### src/rtl/alu_arbiter_if.sv
// Bus bundle between the ID/EXE requesters, the shared ALU and the response consumer.
// master = environment side (requesters, ALU, consumer); slave = alu_arbiter.
interface alu_arbiter_if #(
    parameter int unsigned REG_LEN = 32,
    parameter int unsigned CMD_LEN = 4
);
    logic               req0_valid;
    logic               req1_valid;
    logic               req0_ready;
    logic               req1_ready;
    logic [CMD_LEN-1:0] req0_cmd;
    logic [CMD_LEN-1:0] req1_cmd;
    logic [REG_LEN-1:0] req0_op1;
    logic [REG_LEN-1:0] req0_op2;
    logic [REG_LEN-1:0] req1_op1;
    logic [REG_LEN-1:0] req1_op2;
    logic               req0_set_status;
    logic               req1_set_status;
    logic [REG_LEN-1:0] alu_in1;
    logic [REG_LEN-1:0] alu_in2;
    logic [CMD_LEN-1:0] alu_command;
    logic               alu_cin;
    logic [REG_LEN-1:0] alu_out;
    logic [3:0]         alu_status;
    logic               rsp_valid;
    logic               rsp_ready;
    logic               rsp_id;
    logic [REG_LEN-1:0] rsp_data;
    logic [3:0]         rsp_status;
    logic [3:0]         status_reg;

    modport master (
        output req0_valid, req1_valid, req0_cmd, req1_cmd,
        output req0_op1, req0_op2, req1_op1, req1_op2,
        output req0_set_status, req1_set_status,
        output alu_out, alu_status, rsp_ready,
        input  req0_ready, req1_ready, alu_in1, alu_in2, alu_command, alu_cin,
        input  rsp_valid, rsp_id, rsp_data, rsp_status, status_reg
    );

    modport slave (
        input  req0_valid, req1_valid, req0_cmd, req1_cmd,
        input  req0_op1, req0_op2, req1_op1, req1_op2,
        input  req0_set_status, req1_set_status,
        input  alu_out, alu_status, rsp_ready,
        output req0_ready, req1_ready, alu_in1, alu_in2, alu_command, alu_cin,
        output rsp_valid, rsp_id, rsp_data, rsp_status, status_reg
    );
endinterface

### src/rtl/alu_arbiter.sv
// Two-requester arbiter for the shared execute-stage ALU; owns the {Z,C,N,V} status register.
// Define ALU_ARB_ROUND_ROBIN_EN for round-robin arbitration (default: port 0 fixed priority).
module alu_arbiter #(
    parameter int unsigned REG_LEN = 32,
    parameter int unsigned CMD_LEN = 4
) (
    input  logic         clk,
    input  logic         rst,
    alu_arbiter_if.slave bus
);
    typedef enum logic [1:0] {IDLE, EXEC, RESP} state_t;

    state_t             r_state;
    state_t             w_next_state;
    logic [CMD_LEN-1:0] r_cmd;
    logic [REG_LEN-1:0] r_op1;
    logic [REG_LEN-1:0] r_op2;
    logic               r_set_status;
    logic               r_id;
    logic               r_rsp_id;
    logic [REG_LEN-1:0] r_rsp_data;
    logic [3:0]         r_rsp_status;
    logic [3:0]         r_status;
    logic               w_can_grant;
    logic               w_pick1;
    logic               w_grant0;
    logic               w_grant1;

`ifdef ALU_ARB_ROUND_ROBIN_EN
    logic               r_last_grant;

    // Contended: serve the port that did not win last; reset value 1 favours port 0 first.
    assign w_pick1 = bus.req1_valid && (!bus.req0_valid || !r_last_grant);

    always_ff @(posedge clk or negedge rst) begin
        if (!rst) begin
            r_last_grant <= 1'b1;
        end else if (w_grant0 || w_grant1) begin
            r_last_grant <= w_grant1;
        end
    end
`else
    assign w_pick1 = bus.req1_valid && !bus.req0_valid;
`endif

    always_ff @(posedge clk or negedge rst) begin
        if (!rst) begin
            r_state <= IDLE;
        end else begin
            r_state <= w_next_state;
        end
    end

    always_comb begin
        w_next_state = r_state;
        w_can_grant  = 1'b0;
        w_grant0     = 1'b0;
        w_grant1     = 1'b0;
        case (r_state)
            IDLE:    w_can_grant = 1'b1;
            EXEC:    w_next_state = RESP;
            RESP: begin
                w_can_grant = bus.rsp_ready;
                if (bus.rsp_ready) begin
                    w_next_state = IDLE;
                end
            end
            default: w_next_state = IDLE;
        endcase
        // ready must stay low while reset is held even though the state decodes as IDLE
        w_can_grant = w_can_grant && rst;
        if (w_can_grant) begin
            w_grant1 = w_pick1;
            w_grant0 = bus.req0_valid && !w_pick1;
            if (w_grant0 || w_grant1) begin
                w_next_state = EXEC;
            end
        end
    end

    always_ff @(posedge clk or negedge rst) begin
        if (!rst) begin
            r_cmd        <= '0;
            r_op1        <= '0;
            r_op2        <= '0;
            r_set_status <= 1'b0;
            r_id         <= 1'b0;
            r_rsp_id     <= 1'b0;
            r_rsp_data   <= '0;
            r_rsp_status <= '0;
            r_status     <= '0;
        end else begin
            if (w_grant0 || w_grant1) begin
                r_cmd        <= w_grant1 ? bus.req1_cmd        : bus.req0_cmd;
                r_op1        <= w_grant1 ? bus.req1_op1        : bus.req0_op1;
                r_op2        <= w_grant1 ? bus.req1_op2        : bus.req0_op2;
                r_set_status <= w_grant1 ? bus.req1_set_status : bus.req0_set_status;
                r_id         <= w_grant1;
            end
            if (r_state == EXEC) begin
                r_rsp_data   <= bus.alu_out;
                r_rsp_status <= bus.alu_status;
                r_rsp_id     <= r_id;
                if (r_set_status) begin
                    r_status <= bus.alu_status;
                end
            end
        end
    end

    assign bus.req0_ready  = w_grant0;
    assign bus.req1_ready  = w_grant1;
    assign bus.alu_in1     = r_op1;
    assign bus.alu_in2     = r_op2;
    assign bus.alu_command = r_cmd;
    assign bus.alu_cin     = r_status[2];
    assign bus.rsp_valid   = (r_state == RESP);
    assign bus.rsp_id      = r_rsp_id;
    assign bus.rsp_data    = r_rsp_data;
    assign bus.rsp_status  = r_rsp_status;
    assign bus.status_reg  = r_status;
endmodule

### src/flat_wrapper.sv
// flat-port wrapper written by rule: the top's interface ports become plain ports
module alu_arbiter_flat 
#(
    parameter int unsigned REG_LEN = 32,
    parameter int unsigned CMD_LEN = 4
)
  (clk, rst, bus_req0_valid, bus_req1_valid, bus_req0_cmd, bus_req1_cmd, bus_req0_op1, bus_req0_op2, bus_req1_op1, bus_req1_op2, bus_req0_set_status, bus_req1_set_status, bus_alu_out, bus_alu_status, bus_rsp_ready, bus_req0_ready, bus_req1_ready, bus_alu_in1, bus_alu_in2, bus_alu_command, bus_alu_cin, bus_rsp_valid, bus_rsp_id, bus_rsp_data, bus_rsp_status, bus_status_reg);
  alu_arbiter_if #(.REG_LEN(REG_LEN), .CMD_LEN(CMD_LEN)) bus_i ();
  input  logic clk;
  input  logic rst;
  input wire logic [$bits(bus_i.req0_valid)-1:0] bus_req0_valid;
  input wire logic [$bits(bus_i.req1_valid)-1:0] bus_req1_valid;
  input wire logic [$bits(bus_i.req0_cmd)-1:0] bus_req0_cmd;
  input wire logic [$bits(bus_i.req1_cmd)-1:0] bus_req1_cmd;
  input wire logic [$bits(bus_i.req0_op1)-1:0] bus_req0_op1;
  input wire logic [$bits(bus_i.req0_op2)-1:0] bus_req0_op2;
  input wire logic [$bits(bus_i.req1_op1)-1:0] bus_req1_op1;
  input wire logic [$bits(bus_i.req1_op2)-1:0] bus_req1_op2;
  input wire logic [$bits(bus_i.req0_set_status)-1:0] bus_req0_set_status;
  input wire logic [$bits(bus_i.req1_set_status)-1:0] bus_req1_set_status;
  input wire logic [$bits(bus_i.alu_out)-1:0] bus_alu_out;
  input wire logic [$bits(bus_i.alu_status)-1:0] bus_alu_status;
  input wire logic [$bits(bus_i.rsp_ready)-1:0] bus_rsp_ready;
  output wire logic [$bits(bus_i.req0_ready)-1:0] bus_req0_ready;
  output wire logic [$bits(bus_i.req1_ready)-1:0] bus_req1_ready;
  output wire logic [$bits(bus_i.alu_in1)-1:0] bus_alu_in1;
  output wire logic [$bits(bus_i.alu_in2)-1:0] bus_alu_in2;
  output wire logic [$bits(bus_i.alu_command)-1:0] bus_alu_command;
  output wire logic [$bits(bus_i.alu_cin)-1:0] bus_alu_cin;
  output wire logic [$bits(bus_i.rsp_valid)-1:0] bus_rsp_valid;
  output wire logic [$bits(bus_i.rsp_id)-1:0] bus_rsp_id;
  output wire logic [$bits(bus_i.rsp_data)-1:0] bus_rsp_data;
  output wire logic [$bits(bus_i.rsp_status)-1:0] bus_rsp_status;
  output wire logic [$bits(bus_i.status_reg)-1:0] bus_status_reg;
  assign bus_i.req0_valid = bus_req0_valid;
  assign bus_i.req1_valid = bus_req1_valid;
  assign bus_i.req0_cmd = bus_req0_cmd;
  assign bus_i.req1_cmd = bus_req1_cmd;
  assign bus_i.req0_op1 = bus_req0_op1;
  assign bus_i.req0_op2 = bus_req0_op2;
  assign bus_i.req1_op1 = bus_req1_op1;
  assign bus_i.req1_op2 = bus_req1_op2;
  assign bus_i.req0_set_status = bus_req0_set_status;
  assign bus_i.req1_set_status = bus_req1_set_status;
  assign bus_i.alu_out = bus_alu_out;
  assign bus_i.alu_status = bus_alu_status;
  assign bus_i.rsp_ready = bus_rsp_ready;
  assign bus_req0_ready = bus_i.req0_ready;
  assign bus_req1_ready = bus_i.req1_ready;
  assign bus_alu_in1 = bus_i.alu_in1;
  assign bus_alu_in2 = bus_i.alu_in2;
  assign bus_alu_command = bus_i.alu_command;
  assign bus_alu_cin = bus_i.alu_cin;
  assign bus_rsp_valid = bus_i.rsp_valid;
  assign bus_rsp_id = bus_i.rsp_id;
  assign bus_rsp_data = bus_i.rsp_data;
  assign bus_rsp_status = bus_i.rsp_status;
  assign bus_status_reg = bus_i.status_reg;
  alu_arbiter #(.REG_LEN(REG_LEN), .CMD_LEN(CMD_LEN)) u_core (.clk(clk), .rst(rst), .bus(bus_i));
endmodule
### config.mk
export PLATFORM = asap7
export DESIGN_NAME = alu_arbiter_flat
export DESIGN_NICKNAME = d
export VERILOG_FILES = /design/src/rtl/alu_arbiter_if.sv /design/src/rtl/alu_arbiter.sv /design/src/flat_wrapper.sv
export SDC_FILE = /design/constraint.sdc
export NUM_CORES = 1
export LEC_CHECK = 0
export ABC_AREA = 1
export ABC_CLOCK_PERIOD_IN_PS = 250
export BUFFER_PORTS_ARGS = -buffer_cell BUFx3_ASAP7_75t_R
export CAP_MARGIN = 20
export CORE_ASPECT_RATIO = 1.4
export CORE_MARGIN = 1
export CORE_UTILIZATION = 50
export CORNER = BC
export CTS_CLUSTER_DIAMETER = 50
export DETAILED_ROUTE_END_ITERATION = 7
export PLACE_DENSITY = 0.92
export SLEW_MARGIN = 20
export SYNTH_ARGS = -nofsm -noshare
export SYNTH_HDL_FRONTEND = slang
export SYNTH_SLANG_ARGS = --single-unit
### constraint.sdc
# times in ps, capacitances in fF
create_clock -name clk -period 250 [get_ports clk]
set_input_delay 37.5 -clock clk [delete_from_list [all_inputs] [get_ports clk]]
set_output_delay 37.5 -clock clk [all_outputs]
set_load 2 [all_outputs]
Word level (Yosys, flattened, before mapping)
Cells that the tools add are included.
W data, S select, Z words.

word-level totals
  output and inout bits = 113
  bits in registers = 113

operators by class
  multiplexer cells = 11
  equal/unequal tests = 2
  reductions and logical operators = 9

operators with widths
  kind                  number
  $mux W32              2
  $mux W2               3
  $pmux W2 S3           1
  $mux W4               1
  $logic_and A1 B1 Y1   3
  $mux W1               3
  $eq A2 B1 Y1 const B  1
  $eq A2 B2 Y1 const B  1
  $logic_not A1 Y1      2
  $logic_not A2 Y1      1
  $logic_or A1 B1 Y1    2
  $pmux W1 S2           1
  $reduce_and A2 Y1     1

Logic depth before layout (Yosys ltp)
Gate-level depths: netlist of the first run.

  depth in word-level cells = 7
  mapped depth = 8
  gate-level depth less buffers = 6

Least setup slack after synthesis of the first run
No wires, ideal clock.

  path type = register -> register
  start = reg u_core.r_state[0]
  end = reg u_core.r_op2[21], in the netlist u_core.bus.alu_in2[21]
  stages on the path, launching flop included = 8
  arrival = 158.9 ps
  clock period less this slack = 173.9 ps
  library setup time = 15.0 ps
  slack = 76.1 ps
  data required time = 235.0 ps
  cell sequence = DFFASRHQNx1 NAND2x2 NOR3x2 INVx2 BUFx6f BUFx12f NOR2x2 OAI21x1

between the ends
  cells in the longest elaborated chain, start to end = 5
  elaborated cells on any way between the ends = 8
  those cells by class = eq/ne: 1; mux: 4; reduce/logical: 3

RTL lines
  what                                              RTL line                              source
  start, declared                                   alu_arbiter.sv:13                     state_t r_state;
  start signal, assigned                            alu_arbiter.sv:50                     r_state <= w_next_state;
  $eq A2 B2 Y1 or $logic_not A2 Y1 (tied branches)  alu_arbiter.sv:59                     case (r_state)
  $pmux W1 S2 (*)                                   alu_arbiter.sv:59
  $logic_and A1 B1 Y1 (*)                           alu_arbiter.sv:71                     w_can_grant = w_can_grant && rst;
  $mux W1                                           alu_arbiter.sv:72                     if (w_can_grant) begin
  $mux W32 or $logic_or A1 B1 Y1 (tied branches)    alu_arbiter.sv:96, alu_arbiter.sv:93
  end signal, assigned                              alu_arbiter.sv:96                     r_op2 <= w_grant1 ? bus.req1_op2 : bus.req0_op2;
  end, declared                                     alu_arbiter.sv:17                     logic [REG_LEN-1:0] r_op2;

Mark *: on every way between the ends. The rest lies on a longest branch, timed or not.
A chain may end at the register's enable or synchronous reset.

Final worst setup path of the first run
  start = reg u_core.r_state[0]
  end = out bus_rsp_valid

between the ends
  cells in the longest elaborated chain, start to end = 1

RTL lines
  what           RTL line            source
  $eq A2 B2 Y1   alu_arbiter.sv:117  assign bus.rsp_valid = (r_state == RESP);
  end, declared  flat_wrapper.sv:30  output wire logic [$bits(bus_i.rsp_valid)-1:0] bus_rsp_valid;

No other way between the ends.

==> results of run 1 <==
synth_stat cells:
cell type,instances
BUFx2,25
NOR2x2,11
BUFx6f,1
NOR3x2,1
NOR2x1,61
OAI21x1,138
AO21x1,43
NAND2x1,71
BUFx3,14
AOI211x1,1
NAND2x2,1
INVx2,2
BUFx12f,1
INVx4,1
INVx1,114
AND2x2,2
AND3x1,41
DFFASRHQNx1,113
TIEHIx1,1
tightest hold or removal path: stages:
cell and delay [ps]:
BUFx2 10, BUFx3 14, BUFx6f 21
per-stage QoR:
stage / cells / hold slack, ps / power [mW] / utilization / setup WS [ps]
finish: 1376 / -0.142 / 3.14 / 0.813 / 3.85
global route: 1376 / 0.0280 / 3.21 / 0.813 / 0.186
CTS: 1370 / 0.653 / 3.10 / 0.807 / 0.0840
detailed placement: 1135 / 47.3 / 2.08 / 0.689 / 42.5
global placement: 1135 / 46.6 / 2.06 / 0.689 / 45.1
floorplan: 754 / 20.6 / 1.60 / - / 76.1
metal layers:
| layer | track usage | up-vias |
|---|---|---|
| M2 | 0.272 | 4403 |
| M6 | 0 | 0 |
| M7 | 0 | - |
| M1 | - | 3099 |
| M3 | 0.311 | 830 |
| M5 | 0.0680 | 0 |
| M4 | 0.0544 | 204 |
kinds of logic (layout without fill, tap and decap cells):
group,count (synthesis),after routing,synth area share
buffers and inverters,158,664,0.0972
other,1,113,0.000492
AND/OR/NAND/NOR,188,188,0.195
flip-flops,113,113,0.482
AO/OA/AOI/OAI,182,182,0.225
repair_timing:
item	4_1_cts	5_1_grt
gates cloned	0	1
pin swaps	0	1
resized for setup	2	2
hold endpoints to repair	110	39
hold buffers	203	3
setup buffers	0	1
endpoints found under the setup margin	1	33
worst min path at each step:
stage	end	slack (ps)	depth (start not counted)
finish	u_core.bus.alu_in1[29]$_DFFE_PN0P_	-0.1	3
global route	u_core.bus.alu_in2[13]$_DFFE_PN0P_	0.03	4
CTS	u_core.bus.alu_in1[31]$_DFFE_PN0P_	0.7	4
detailed placement	u_core.r_id$_DFFE_PN0P_	47	2
global placement	u_core.r_id$_DFFE_PN0P_	47	2
floorplan	u_core.bus.alu_command[0]$_DFFE_PN0P_	21	0
cell type report:
class                   instances  area [um^2]
tie cells                     113         4.94
repair buffers                515         43.3
fillers                       643         32.9
flip-flops and latches        113         42.8
inverters                     117         5.21
multi-input cells             370         37.4
clock buffers                  22         4.48
clock inverters                10         1.44
well taps                     116         3.38
power by group through the flow:
stage	Sequential, mW	Clock (mW)	Combinational, mW
2_1_floorplan	0.935	0	0.663
3_3_place_gp	0.939	0	1.13
3_5_place_dp	0.942	0	1.13
4_1_cts	0.930	0.873	1.30
5_1_grt	0.941	0.895	1.38
6_report	0.933	0.872	1.33
==> impl_metrics.xml, run 1 <==
<?xml version="1.0" encoding="UTF-8"?>
<metrics>
  <group name="status">
    <metric name="run_status" unit="">complete, but fails checks</metric>
    <metric name="violations" unit="">negative hold slack</metric>
  </group>
  <group name="timing">
    <metric name="post-route-period-util" unit="">0.985</metric>
    <metric name="worst_clock_skew" unit="ps">3.84</metric>
    <metric name="achievable-frequency" unit="MHz">4060</metric>
    <metric name="setup_tns" unit="ps">0</metric>
    <metric name="whs" unit="ps">-0.142</metric>
    <metric name="final_period_minus_worst_setup_slack" unit="ps">246</metric>
    <metric name="hold_violations" unit="">3</metric>
    <metric name="final-max-slew-violation-count" unit="">0</metric>
    <metric name="worst_slew_margin_rel" unit="">0.658</metric>
    <metric name="worst-slew-pin-transition" unit="ps">110</metric>
    <metric name="rsz0062_at_grt" unit="">false</metric>
    <metric name="setup_viol" unit="">0</metric>
  </group>
  <group name="power_and_ir_drop">
    <metric name="cell_internal_pwr" unit="mW">2.05</metric>
    <metric name="combPwrFrac" unit="">0.424</metric>
    <metric name="power.static_leakage" unit="nW">72.1</metric>
    <metric name="power.share.sequential" unit="">0.298</metric>
    <metric name="peakVddDrop" unit="mV">13.3</metric>
    <metric name="switching_share_of_total_power" unit="">0.345</metric>
    <metric name="clockPowerShare" unit="">0.278</metric>
    <metric name="power.switching" unit="mW">1.08</metric>
    <metric name="power.density_cell_area" unit="nW/um^2">21900</metric>
  </group>
  <group name="routing">
    <metric name="m3_length" unit="um">1470</metric>
    <metric name="via_count" unit="">8536</metric>
    <metric name="highest_layer" unit="">M5</metric>
    <metric name="routed_via_density" unit="">6.20</metric>
    <metric name="wl_m4" unit="um">358</metric>
    <metric name="wl" unit="um">2790</metric>
    <metric name="remaining_drc_errors" unit="">0</metric>
    <metric name="tritonroute_pass_1_iters" unit="">5</metric>
    <metric name="detail_route.iter0.violations" unit="">81</metric>
    <metric name="m2_length" unit="um">753</metric>
    <metric name="drt-wirelength-per-cell" unit="um">2.03</metric>
    <metric name="final_antenna_net_count" unit="">0</metric>
  </group>
  <group name="critical_path">
    <metric name="path_buf_inv" unit="">3</metric>
    <metric name="worstSetupEndpointType" unit="">output port</metric>
    <metric name="worstPathCellList" unit="">INVx1 -&gt; BUFx4 -&gt; NOR2x1 -&gt; BUFx3</metric>
    <metric name="worstSetupPathDepth" unit="">4</metric>
    <metric name="critPathKind" unit="">reg -&gt; out</metric>
    <metric name="critical_path_startpoint" unit="">u_core.r_state[0]$_DFF_PN0_</metric>
    <metric name="worst_r2r_path_depth" unit="">8</metric>
    <metric name="critical-path-max-stage-delay" unit="ps">51</metric>
    <metric name="worst-endpoint-required" unit="ps">213</metric>
    <metric name="worstReg2RegEnd" unit="">u_core.bus.alu_in2[1]$_DFFE_PN0P_</metric>
    <metric name="timing.reg2reg.setup_slack" unit="ps">8</metric>
    <metric name="critical_path.max_fanout" unit="">38</metric>
    <metric name="worstSetupStartpointType" unit="">flip-flop</metric>
    <metric name="cp.arrival" unit="ps">209</metric>
    <metric name="timing.rr.start" unit="">u_core.r_state[0]$_DFF_PN0_</metric>
    <metric name="worst_path_dominant_cell_family" unit="">buffers and inverters</metric>
    <metric name="crit_slowest_cell" unit="">DFFASRHQNx1</metric>
    <metric name="timing.critical_path.to" unit="">bus_rsp_valid</metric>
  </group>
  <group name="floorplanning">
    <metric name="row_cnt" unit="">58</metric>
    <metric name="die_w" unit="um">13.3</metric>
    <metric name="start_util" unit="">0.505</metric>
    <metric name="die-area" unit="um^2">236</metric>
    <metric name="floorplan.die.height" unit="um">17.8</metric>
    <metric name="design.portCount" unit="">292</metric>
    <metric name="floorplan.core_area" unit="um^2">176</metric>
  </group>
  <group name="yosys">
    <metric name="area_leader_netlist" unit="">DFFASRHQNx1</metric>
    <metric name="synth_seq_area_share" unit="">0.482</metric>
    <metric name="synthCells" unit="">642</metric>
    <metric name="post_synth.cell_area_avg" unit="um^2">0.138</metric>
    <metric name="synth_largest_type_area_fraction" unit="">0.482</metric>
    <metric name="synth.distinct_cells" unit="">19</metric>
    <metric name="synthesis.yosys.warnings" unit="">1</metric>
    <metric name="synth-seq-cells" unit="">113</metric>
    <metric name="netlist_top_cells_area" unit="">DFFASRHQNx1 (48%), OAI21x1 (18%), NAND2x1 (7.0%)</metric>
    <metric name="syn-cell-area" unit="um^2">88.9</metric>
  </group>
  <group name="cells_and_area">
    <metric name="fin_nets" unit="">1426</metric>
    <metric name="finished_cell_area" unit="um^2">143</metric>
    <metric name="syn_to_final_growth" unit="%">60.9</metric>
    <metric name="layout-drive-gt1-share" unit="">0.448</metric>
    <metric name="mostFrequentLayoutCell" unit="">BUFx3</metric>
    <metric name="antenna_cells" unit="">0</metric>
    <metric name="layout_common_cells" unit="">BUFx3 (299), BUFx2 (206), OAI21x1 (138), INVx1 (114)</metric>
  </group>
  <group name="job">
    <metric name="drv.max_cap_violation_count" unit="">0</metric>
  </group>
  <group name="place">
    <metric name="dpl.hpwl" unit="um">1670</metric>
    <metric name="routabilityCongestion" unit="">0.566</metric>
    <metric name="numPortBuffers" unit="">291</metric>
    <metric name="placedInstanceArea" unit="um^2">121</metric>
  </group>
  <group name="clock_tree">
    <metric name="clock_latency" unit="ps">61</metric>
    <metric name="cts_tree" unit="">done</metric>
    <metric name="tritoncts_num_sinks" unit="">113</metric>
    <metric name="worst_setup_hold_path_clk_slew" unit="ps">11</metric>
    <metric name="number_of_levels_the_h_tree_was_split_into" unit="">4</metric>
    <metric name="cts.path.max_buffers" unit="">2</metric>
    <metric name="cts_root_buffer" unit="">BUFx4</metric>
    <metric name="cts_made_buffers" unit="">17</metric>
  </group>
  <group name="grt">
    <metric name="grt_pass1_vias" unit="">8444</metric>
    <metric name="grt_overflow_total" unit="">0</metric>
    <metric name="grt_max_degree" unit="">114</metric>
    <metric name="grt.total_usage" unit="">0.144</metric>
    <metric name="grt_pass1_wl" unit="um">4310</metric>
  </group>
  <group name="worst_hold_path">
    <metric name="worst_hold_path_type" unit="">in -&gt; async</metric>
  </group>
</metrics>
Power figures use the tool's default switching activity.
==> run 2: changes to the inputs <==
--- a/config.mk
+++ b/config.mk
@@ -15,6 +15,7 @@
 export CORNER = BC
 export CTS_CLUSTER_DIAMETER = 50
 export DETAILED_ROUTE_END_ITERATION = 7
+export HOLD_SLACK_MARGIN = 10.0
 export PLACE_DENSITY = 0.92
 export SLEW_MARGIN = 20
 export SYNTH_ARGS = -nofsm -noshare
==> run 2 against run 1 <==
Against the previous run: sequential share of layout area decreased by 2.0 points; global-route usage about the same; cell area rose by 7.3%; die area unchanged; cell count grew 10%; non-clock buffer count increased by 141; via count increased by 12%; the flow finishes with violations (negative setup slack); flip-flop and latch count unchanged; clock power is 1% higher; sequential power increased by 0.6%; power rose by 3.0%; wire length increased by 22%.
==> impl_metrics.xml, run 2 (same netlist as run 1, synthesis figures left out) <==
<?xml version="1.0" encoding="UTF-8"?>
<metrics>
  <group name="status">
    <metric name="run_status" unit="">complete, but fails checks</metric>
    <metric name="violations" unit="">negative setup slack</metric>
  </group>
  <group name="timing">
    <metric name="post-route-period-util" unit="">1.08</metric>
    <metric name="final_period_minus_worst_setup_slack" unit="ps">269</metric>
    <metric name="hold_violations" unit="">0</metric>
    <metric name="setup_viol" unit="">1</metric>
    <metric name="worst_clock_skew" unit="ps">3.37</metric>
    <metric name="achievable-frequency" unit="MHz">3720</metric>
    <metric name="finalWorstSetupSlack" unit="ps">-19.0</metric>
    <metric name="final-max-slew-violation-count" unit="">0</metric>
    <metric name="worst_slew_margin_rel" unit="">0.637</metric>
    <metric name="whs" unit="ps">11.1</metric>
    <metric name="worst-slew-pin-transition" unit="ps">116</metric>
  </group>
  <group name="clock_tree">
    <metric name="tritoncts_num_sinks" unit="">113</metric>
    <metric name="cts.path.max_buffers" unit="">2</metric>
    <metric name="worst_setup_hold_path_clk_slew" unit="ps">12</metric>
    <metric name="clock_latency" unit="ps">61</metric>
    <metric name="cts_root_buffer" unit="">BUFx4</metric>
    <metric name="cts_tree" unit="">done</metric>
    <metric name="number_of_levels_the_h_tree_was_split_into" unit="">4</metric>
    <metric name="cts_made_buffers" unit="">17</metric>
  </group>
  <group name="grt">
    <metric name="grt.total_usage" unit="">0.144</metric>
    <metric name="grt_pass1_vias" unit="">8564</metric>
    <metric name="grt_max_degree" unit="">114</metric>
    <metric name="grt_pass1_wl" unit="um">4320</metric>
    <metric name="grt_overflow_total" unit="">0</metric>
  </group>
  <group name="power_and_ir_drop">
    <metric name="peakVddDrop" unit="mV">13.1</metric>
    <metric name="p_total" unit="mW">3.23</metric>
    <metric name="power.density_cell_area" unit="nW/um^2">21000</metric>
    <metric name="power.static_leakage" unit="nW">78.5</metric>
  </group>
  <group name="routing">
    <metric name="wl" unit="um">3400</metric>
    <metric name="wl_m4" unit="um">437</metric>
    <metric name="final_antenna_net_count" unit="">0</metric>
    <metric name="m2_length" unit="um">871</metric>
    <metric name="remaining_drc_errors" unit="">0</metric>
    <metric name="detail_route.iter0.violations" unit="">145</metric>
    <metric name="tritonroute_pass_1_iters" unit="">4</metric>
    <metric name="via_count" unit="">9525</metric>
    <metric name="routed_via_density" unit="">6.28</metric>
    <metric name="m3_length" unit="um">1830</metric>
    <metric name="drt-wirelength-per-cell" unit="um">2.24</metric>
  </group>
  <group name="critical_path">
    <metric name="worstSetupEndpointType" unit="">output port</metric>
    <metric name="worstPathCellList" unit="">NAND2x2 -&gt; BUFx3 -&gt; NOR3x2 -&gt; BUFx10 -&gt; BUFx3</metric>
    <metric name="critical-path-max-stage-delay" unit="ps">50</metric>
    <metric name="cp.arrival" unit="ps">231</metric>
    <metric name="critPathKind" unit="">reg -&gt; out</metric>
    <metric name="timing.rr.start" unit="">u_core.r_state[0]$_DFF_PN0_</metric>
    <metric name="timing.reg2reg.setup_slack" unit="ps">21</metric>
    <metric name="path_common_cell" unit="">BUFx3</metric>
    <metric name="worstSetupStartpointType" unit="">flip-flop</metric>
    <metric name="crit_slowest_cell" unit="">DFFASRHQNx1</metric>
    <metric name="worst_path_dominant_cell_family" unit="">buffers and inverters</metric>
    <metric name="critical_path.max_fanout" unit="">53</metric>
    <metric name="path_buf_inv" unit="">3</metric>
    <metric name="worst-endpoint-required" unit="ps">213</metric>
    <metric name="critical_path_startpoint" unit="">u_core.r_state[0]$_DFF_PN0_</metric>
  </group>
  <group name="cells_and_area">
    <metric name="area_of_combinational_cells_with_multiple_inputs" unit="um^2">37.4</metric>
    <metric name="syn_to_final_growth" unit="%">72.6</metric>
    <metric name="layout-drive-gt1-share" unit="">0.504</metric>
    <metric name="finished_cell_area" unit="um^2">153</metric>
    <metric name="register_area" unit="um^2">42.8</metric>
    <metric name="antenna_cells" unit="">0</metric>
    <metric name="layout_common_cells" unit="">BUFx2 (341), BUFx3 (304), OAI21x1 (138), INVx1 (114)</metric>
    <metric name="fin_nets" unit="">1567</metric>
    <metric name="layout.filler_cells" unit="">540</metric>
    <metric name="mostFrequentLayoutCell" unit="">BUFx2</metric>
  </group>
  <group name="floorplanning">
    <metric name="die_w" unit="um">13.3</metric>
    <metric name="floorplan.core_area" unit="um^2">176</metric>
    <metric name="design.portCount" unit="">292</metric>
    <metric name="row_cnt" unit="">58</metric>
    <metric name="start_util" unit="">0.505</metric>
    <metric name="floorplan.die.height" unit="um">17.8</metric>
    <metric name="die-area" unit="um^2">236</metric>
  </group>
  <group name="job">
    <metric name="drv.max_cap_violation_count" unit="">0</metric>
  </group>
  <group name="place">
    <metric name="numPortBuffers" unit="">291</metric>
    <metric name="dpl.hpwl" unit="um">1670</metric>
    <metric name="routabilityCongestion" unit="">0.566</metric>
    <metric name="placedInstanceArea" unit="um^2">121</metric>
  </group>
  <group name="worst_hold_path">
    <metric name="worst_hold_path_type" unit="">in -&gt; reg</metric>
    <metric name="hold_path_startpoint" unit="">bus_alu_out[13]</metric>
  </group>
</metrics>
## run 2: changes by cell type in the layout (fill, tap and decap cells not counted)
| cell | previous run | this run |
|---|---|---|
| BUFx4f | 0 | 1 |
| BUFx2 | 206 | 341 |
| BUFx8 | 1 | 2 |
| BUFx12f | 1 | 0 |
| BUFx4 | 2 | 1 |
| BUFx3 | 299 | 304 |
| BUFx10 | 16 | 17 |
## run 2: layout make-up
cell class	instances	share of cell area
inverters	117	0.0339
multi-input cells	370	0.244
clock inverters	10	0.00941
well taps	116	0.0220
tie cells	113	0.0322
clock buffers	22	0.0292
flip-flops and latches	113	0.279
repair buffers	656	0.350
## run 2: worst min-delay path, stage by stage
cell,delay (ps)
BUFx2,11
BUFx3,11
AND3x1,11
AO21x1,13
## run 2: timing repair
item / 4_1_cts / 5_1_grt
pin swaps: 0 / 5
setup endpoints to repair: 1 / 50
hold endpoints to repair: 110 / 136
hold buffers: 235 / 107
cloned: 0 / 1
setup buffers: 0 / 6
gates resized for setup: 2 / 2
## run 2: metal layers
| layer | track usage | share of wire | vias up |
|---|---|---|---|
| M1 | - | - | 3381 |
| M2 | 0.271 | 0.26 | 4901 |
| M3 | 0.307 | 0.54 | 1002 |
| M4 | 0.0596 | 0.13 | 239 |
| M5 | 0.0700 | 0.076 | 2 |
| M6 | 0 | 0 | 0 |
| M7 | 0 | 0 | - |
## run 2: path summary, 6_finish.rpt
path                                                        to  cells after the start
hold reg to reg            u_core.bus.rsp_data[24]$_DFFE_PN0P_                      2
setup / recovery                                bus_req1_ready                      5
min in group asynchronous   u_core.bus.alu_in1[29]$_DFFE_PN0P_                      4
hold / removal             u_core.bus.rsp_data[13]$_DFFE_PN0P_                      4
max in group asynchronous   u_core.bus.alu_in2[31]$_DFFE_PN0P_                      5
setup reg to reg            u_core.bus.alu_in1[21]$_DFFE_PN0P_                      8
## run 2: metrics by stage
step	setup WS [ps]	std cells	util	TNS [ps]
3_3_place_gp	45.1	1135	0.689	0
3_5_place_dp	42.5	1135	0.689	0
6_report	-19.0	1517	0.872	-19.0
2_1_floorplan	76.1	754	-	0
5_1_grt	-21.0	1517	0.872	-27.3
4_1_cts	0.0840	1402	0.821	0
## run 2: where the power goes
group / switching [mW] / internal (mW) / total (mW)
Combinational: 0.718 / 0.689 / 1.41
Sequential: 0.0699 / 0.869 / 0.939
Clock: 0.350 / 0.532 / 0.883
Total: 1.14 / 2.09 / 3.23
==> run 3: changes to the inputs <==
--- a/config.mk
+++ b/config.mk
@@ -10,7 +10,7 @@
 export BUFFER_PORTS_ARGS = -buffer_cell BUFx3_ASAP7_75t_R
 export CAP_MARGIN = 20
 export CORE_ASPECT_RATIO = 1.4
-export CORE_MARGIN = 1
+export CORE_MARGIN = 1.5
 export CORE_UTILIZATION = 50
 export CORNER = BC
 export CTS_CLUSTER_DIAMETER = 50
==> run 3 against run 2 <==
Against the previous run: the run ends with max-slew violations unresolved; flip-flop and latch count is the same; via count up 2.0%; global-route usage shrank 0.79 points; die area rose by 14%; cell area decreased by 0.84%; first-iteration DRC count rose by 4.8%; register-to-register slack got worse by 6 ps; combinational power about the same; power shrank 2.5%; clock power decreased by 11%; critical path depth is 1 lower; critical path type unchanged.
==> impl_metrics.xml, run 3 (same netlist as run 1, synthesis figures left out) <==
<?xml version="1.0" encoding="UTF-8"?>
<metrics>
  <group name="critical_path">
    <metric name="worstSetupEndpointType" unit="">output port</metric>
    <metric name="worstSetupStartpointType" unit="">flip-flop</metric>
    <metric name="critPathKind" unit="">reg -&gt; out</metric>
    <metric name="critical_path.max_fanout" unit="">38</metric>
    <metric name="worst-endpoint-required" unit="ps">213</metric>
    <metric name="cp.arrival" unit="ps">201</metric>
  </group>
  <group name="timing">
    <metric name="final_period_minus_worst_setup_slack" unit="ps">239</metric>
    <metric name="setup_viol" unit="">0</metric>
    <metric name="rsz0062_at_grt" unit="">false</metric>
    <metric name="final-max-slew-violation-count" unit="">54</metric>
    <metric name="hold_violations" unit="">0</metric>
    <metric name="worst_clock_skew" unit="ps">3.51</metric>
    <metric name="achievable-frequency" unit="MHz">4190</metric>
    <metric name="worst-slew-pin-transition" unit="ps">378</metric>
    <metric name="finalWorstSetupSlack" unit="ps">11.3</metric>
    <metric name="worst_slew_margin_rel" unit="">-0.181</metric>
    <metric name="post-route-period-util" unit="">0.955</metric>
    <metric name="setup_tns" unit="ps">0</metric>
  </group>
  <group name="floorplanning">
    <metric name="start_util" unit="">0.514</metric>
    <metric name="floorplan.die.height" unit="um">18.8</metric>
    <metric name="die_w" unit="um">14.3</metric>
    <metric name="floorplan.core_area" unit="um^2">173</metric>
    <metric name="row_cnt" unit="">57</metric>
    <metric name="design.portCount" unit="">292</metric>
    <metric name="die-area" unit="um^2">268</metric>
  </group>
  <group name="cells_and_area">
    <metric name="antenna_cells" unit="">0</metric>
    <metric name="syn_to_final_growth" unit="%">71.1</metric>
    <metric name="finish.utilization" unit="">0.880</metric>
    <metric name="layout_common_cells" unit="">BUFx2 (340), BUFx3 (297), OAI21x1 (138), INVx1 (114)</metric>
    <metric name="fin_nets" unit="">1563</metric>
    <metric name="mostFrequentLayoutCell" unit="">BUFx2</metric>
    <metric name="layout-drive-gt1-share" unit="">0.503</metric>
  </group>
  <group name="clock_tree">
    <metric name="cts.path.max_buffers" unit="">2</metric>
    <metric name="cts_root_buffer" unit="">BUFx4</metric>
    <metric name="cts_made_buffers" unit="">17</metric>
    <metric name="tritoncts_num_sinks" unit="">113</metric>
    <metric name="clock_latency" unit="ps">61</metric>
    <metric name="number_of_levels_the_h_tree_was_split_into" unit="">4</metric>
    <metric name="cts_tree" unit="">done</metric>
    <metric name="worst_setup_hold_path_clk_slew" unit="ps">12</metric>
  </group>
  <group name="power_and_ir_drop">
    <metric name="p_total" unit="mW">3.15</metric>
    <metric name="peakVddDrop" unit="mV">13.6</metric>
    <metric name="power.static_leakage" unit="nW">77.9</metric>
    <metric name="power.density_cell_area" unit="nW/um^2">20700</metric>
  </group>
  <group name="routing">
    <metric name="drt-wirelength-per-cell" unit="um">2.37</metric>
    <metric name="via_count" unit="">9717</metric>
    <metric name="detail_route.iter0.violations" unit="">152</metric>
    <metric name="tritonroute_pass_1_iters" unit="">4</metric>
    <metric name="remaining_drc_errors" unit="">0</metric>
    <metric name="routed_via_density" unit="">6.43</metric>
    <metric name="final_antenna_net_count" unit="">0</metric>
    <metric name="wl" unit="um">3570</metric>
  </group>
  <group name="place">
    <metric name="pre_cts_slack" unit="ps">43.5</metric>
    <metric name="routabilityCongestion" unit="">0.542</metric>
    <metric name="numPortBuffers" unit="">291</metric>
    <metric name="dpl.hpwl" unit="um">1870</metric>
  </group>
  <group name="grt">
    <metric name="grt.total_usage" unit="">0.136</metric>
    <metric name="grt_max_degree" unit="">114</metric>
    <metric name="grt_overflow_total" unit="">0</metric>
    <metric name="grt_pass1_wl" unit="um">4550</metric>
    <metric name="grt_pass1_vias" unit="">8545</metric>
  </group>
  <group name="worst_hold_path">
    <metric name="worst_hold_path_type" unit="">in -&gt; async</metric>
  </group>
  <group name="status">
    <metric name="run_status" unit="">complete, but fails checks</metric>
    <metric name="violations" unit="">max-slew violations</metric>
  </group>
  <group name="job">
    <metric name="drv.max_cap_violation_count" unit="">0</metric>
  </group>
</metrics>
[run 3: repair_timing]
item                                    in CTS  in global routing
setup buffers                                0                  5
hold buffers                               235                105
resized for setup                            4                  3
pin swaps                                    0                  3
endpoints found under the setup margin       1                 13
endpoints found under the hold margin      112                106
cloned                                       0                  2
[run 3: through the flow]
stage | std cells | cell area, um^2 | hold WS (ps)
finish | 1511 | 152 | 7.29
floorplan | 754 | 93.8 | 20.6
global placement | 1132 | 121 | 46.5
detailed placement | 1132 | 121 | 47.8
global route | 1511 | 152 | 9.86
CTS | 1399 | 143 | -3.66
[run 3: worst max-delay path, cell delays in order (launching register included)]
cell	delay, ps
DFFASRHQNx1	52
INVx1	14
BUFx4	38
NOR2x1	13
BUFx3	18
[run 3: routing by layer]
layer | global-route usage | routed length (um) | vias up
M1 | - | - | 3373
M2 | 0.234 | 909 | 4983
M3 | 0.301 | 1890 | 1136
M4 | 0.0595 | 492 | 225
M5 | 0.0699 | 278 | 0
M6 | 0 | 0 | 0
M7 | 0 | 0 | -
[run 3: layout make-up]
type	count	area, um^2
timing repair buffer	652	53.6
sequential	113	42.8
multi-input combinational	370	37.4
fill	547	20.7
inverter	117	5.21
tie	113	4.94
clock buffer	18	3.60
tap	114	3.32
clock inverter	14	1.27
[run 3: power breakdown]
part           switching (mW)  internal [mW]  total (mW)
clock                   0.345          0.440       0.784
combinational           0.729          0.688        1.42
sequential             0.0733          0.872       0.945
total                    1.15           2.00        3.15
[run 3: final timing paths]
| kind | startpoint | endpoint | slack, ps | cells after the start |
|---|---|---|---|---|
| max reg2reg | u_core.r_state[0]$_DFF_PN0_ | u_core.bus.alu_command[1]$_DFFE_PN0P_ | 15 | 8 |
| min reg2reg | u_core.r_id$_DFFE_PN0P_ | u_core.r_id$_DFFE_PN0P_ | 49 | 2 |
| min | rst | u_core.bus.alu_in2[21]$_DFFE_PN0P_ | 7 | 4 |
| min in group clk | bus_alu_out[26] | u_core.bus.rsp_data[26]$_DFFE_PN0P_ | 12 | 4 |
| max | u_core.r_state[0]$_DFF_PN0_ | bus_rsp_valid | 11 | 4 |
| max in group asynchronous | rst | u_core.bus.rsp_status[1]$_DFFE_PN0P_ | 112 | 4 |
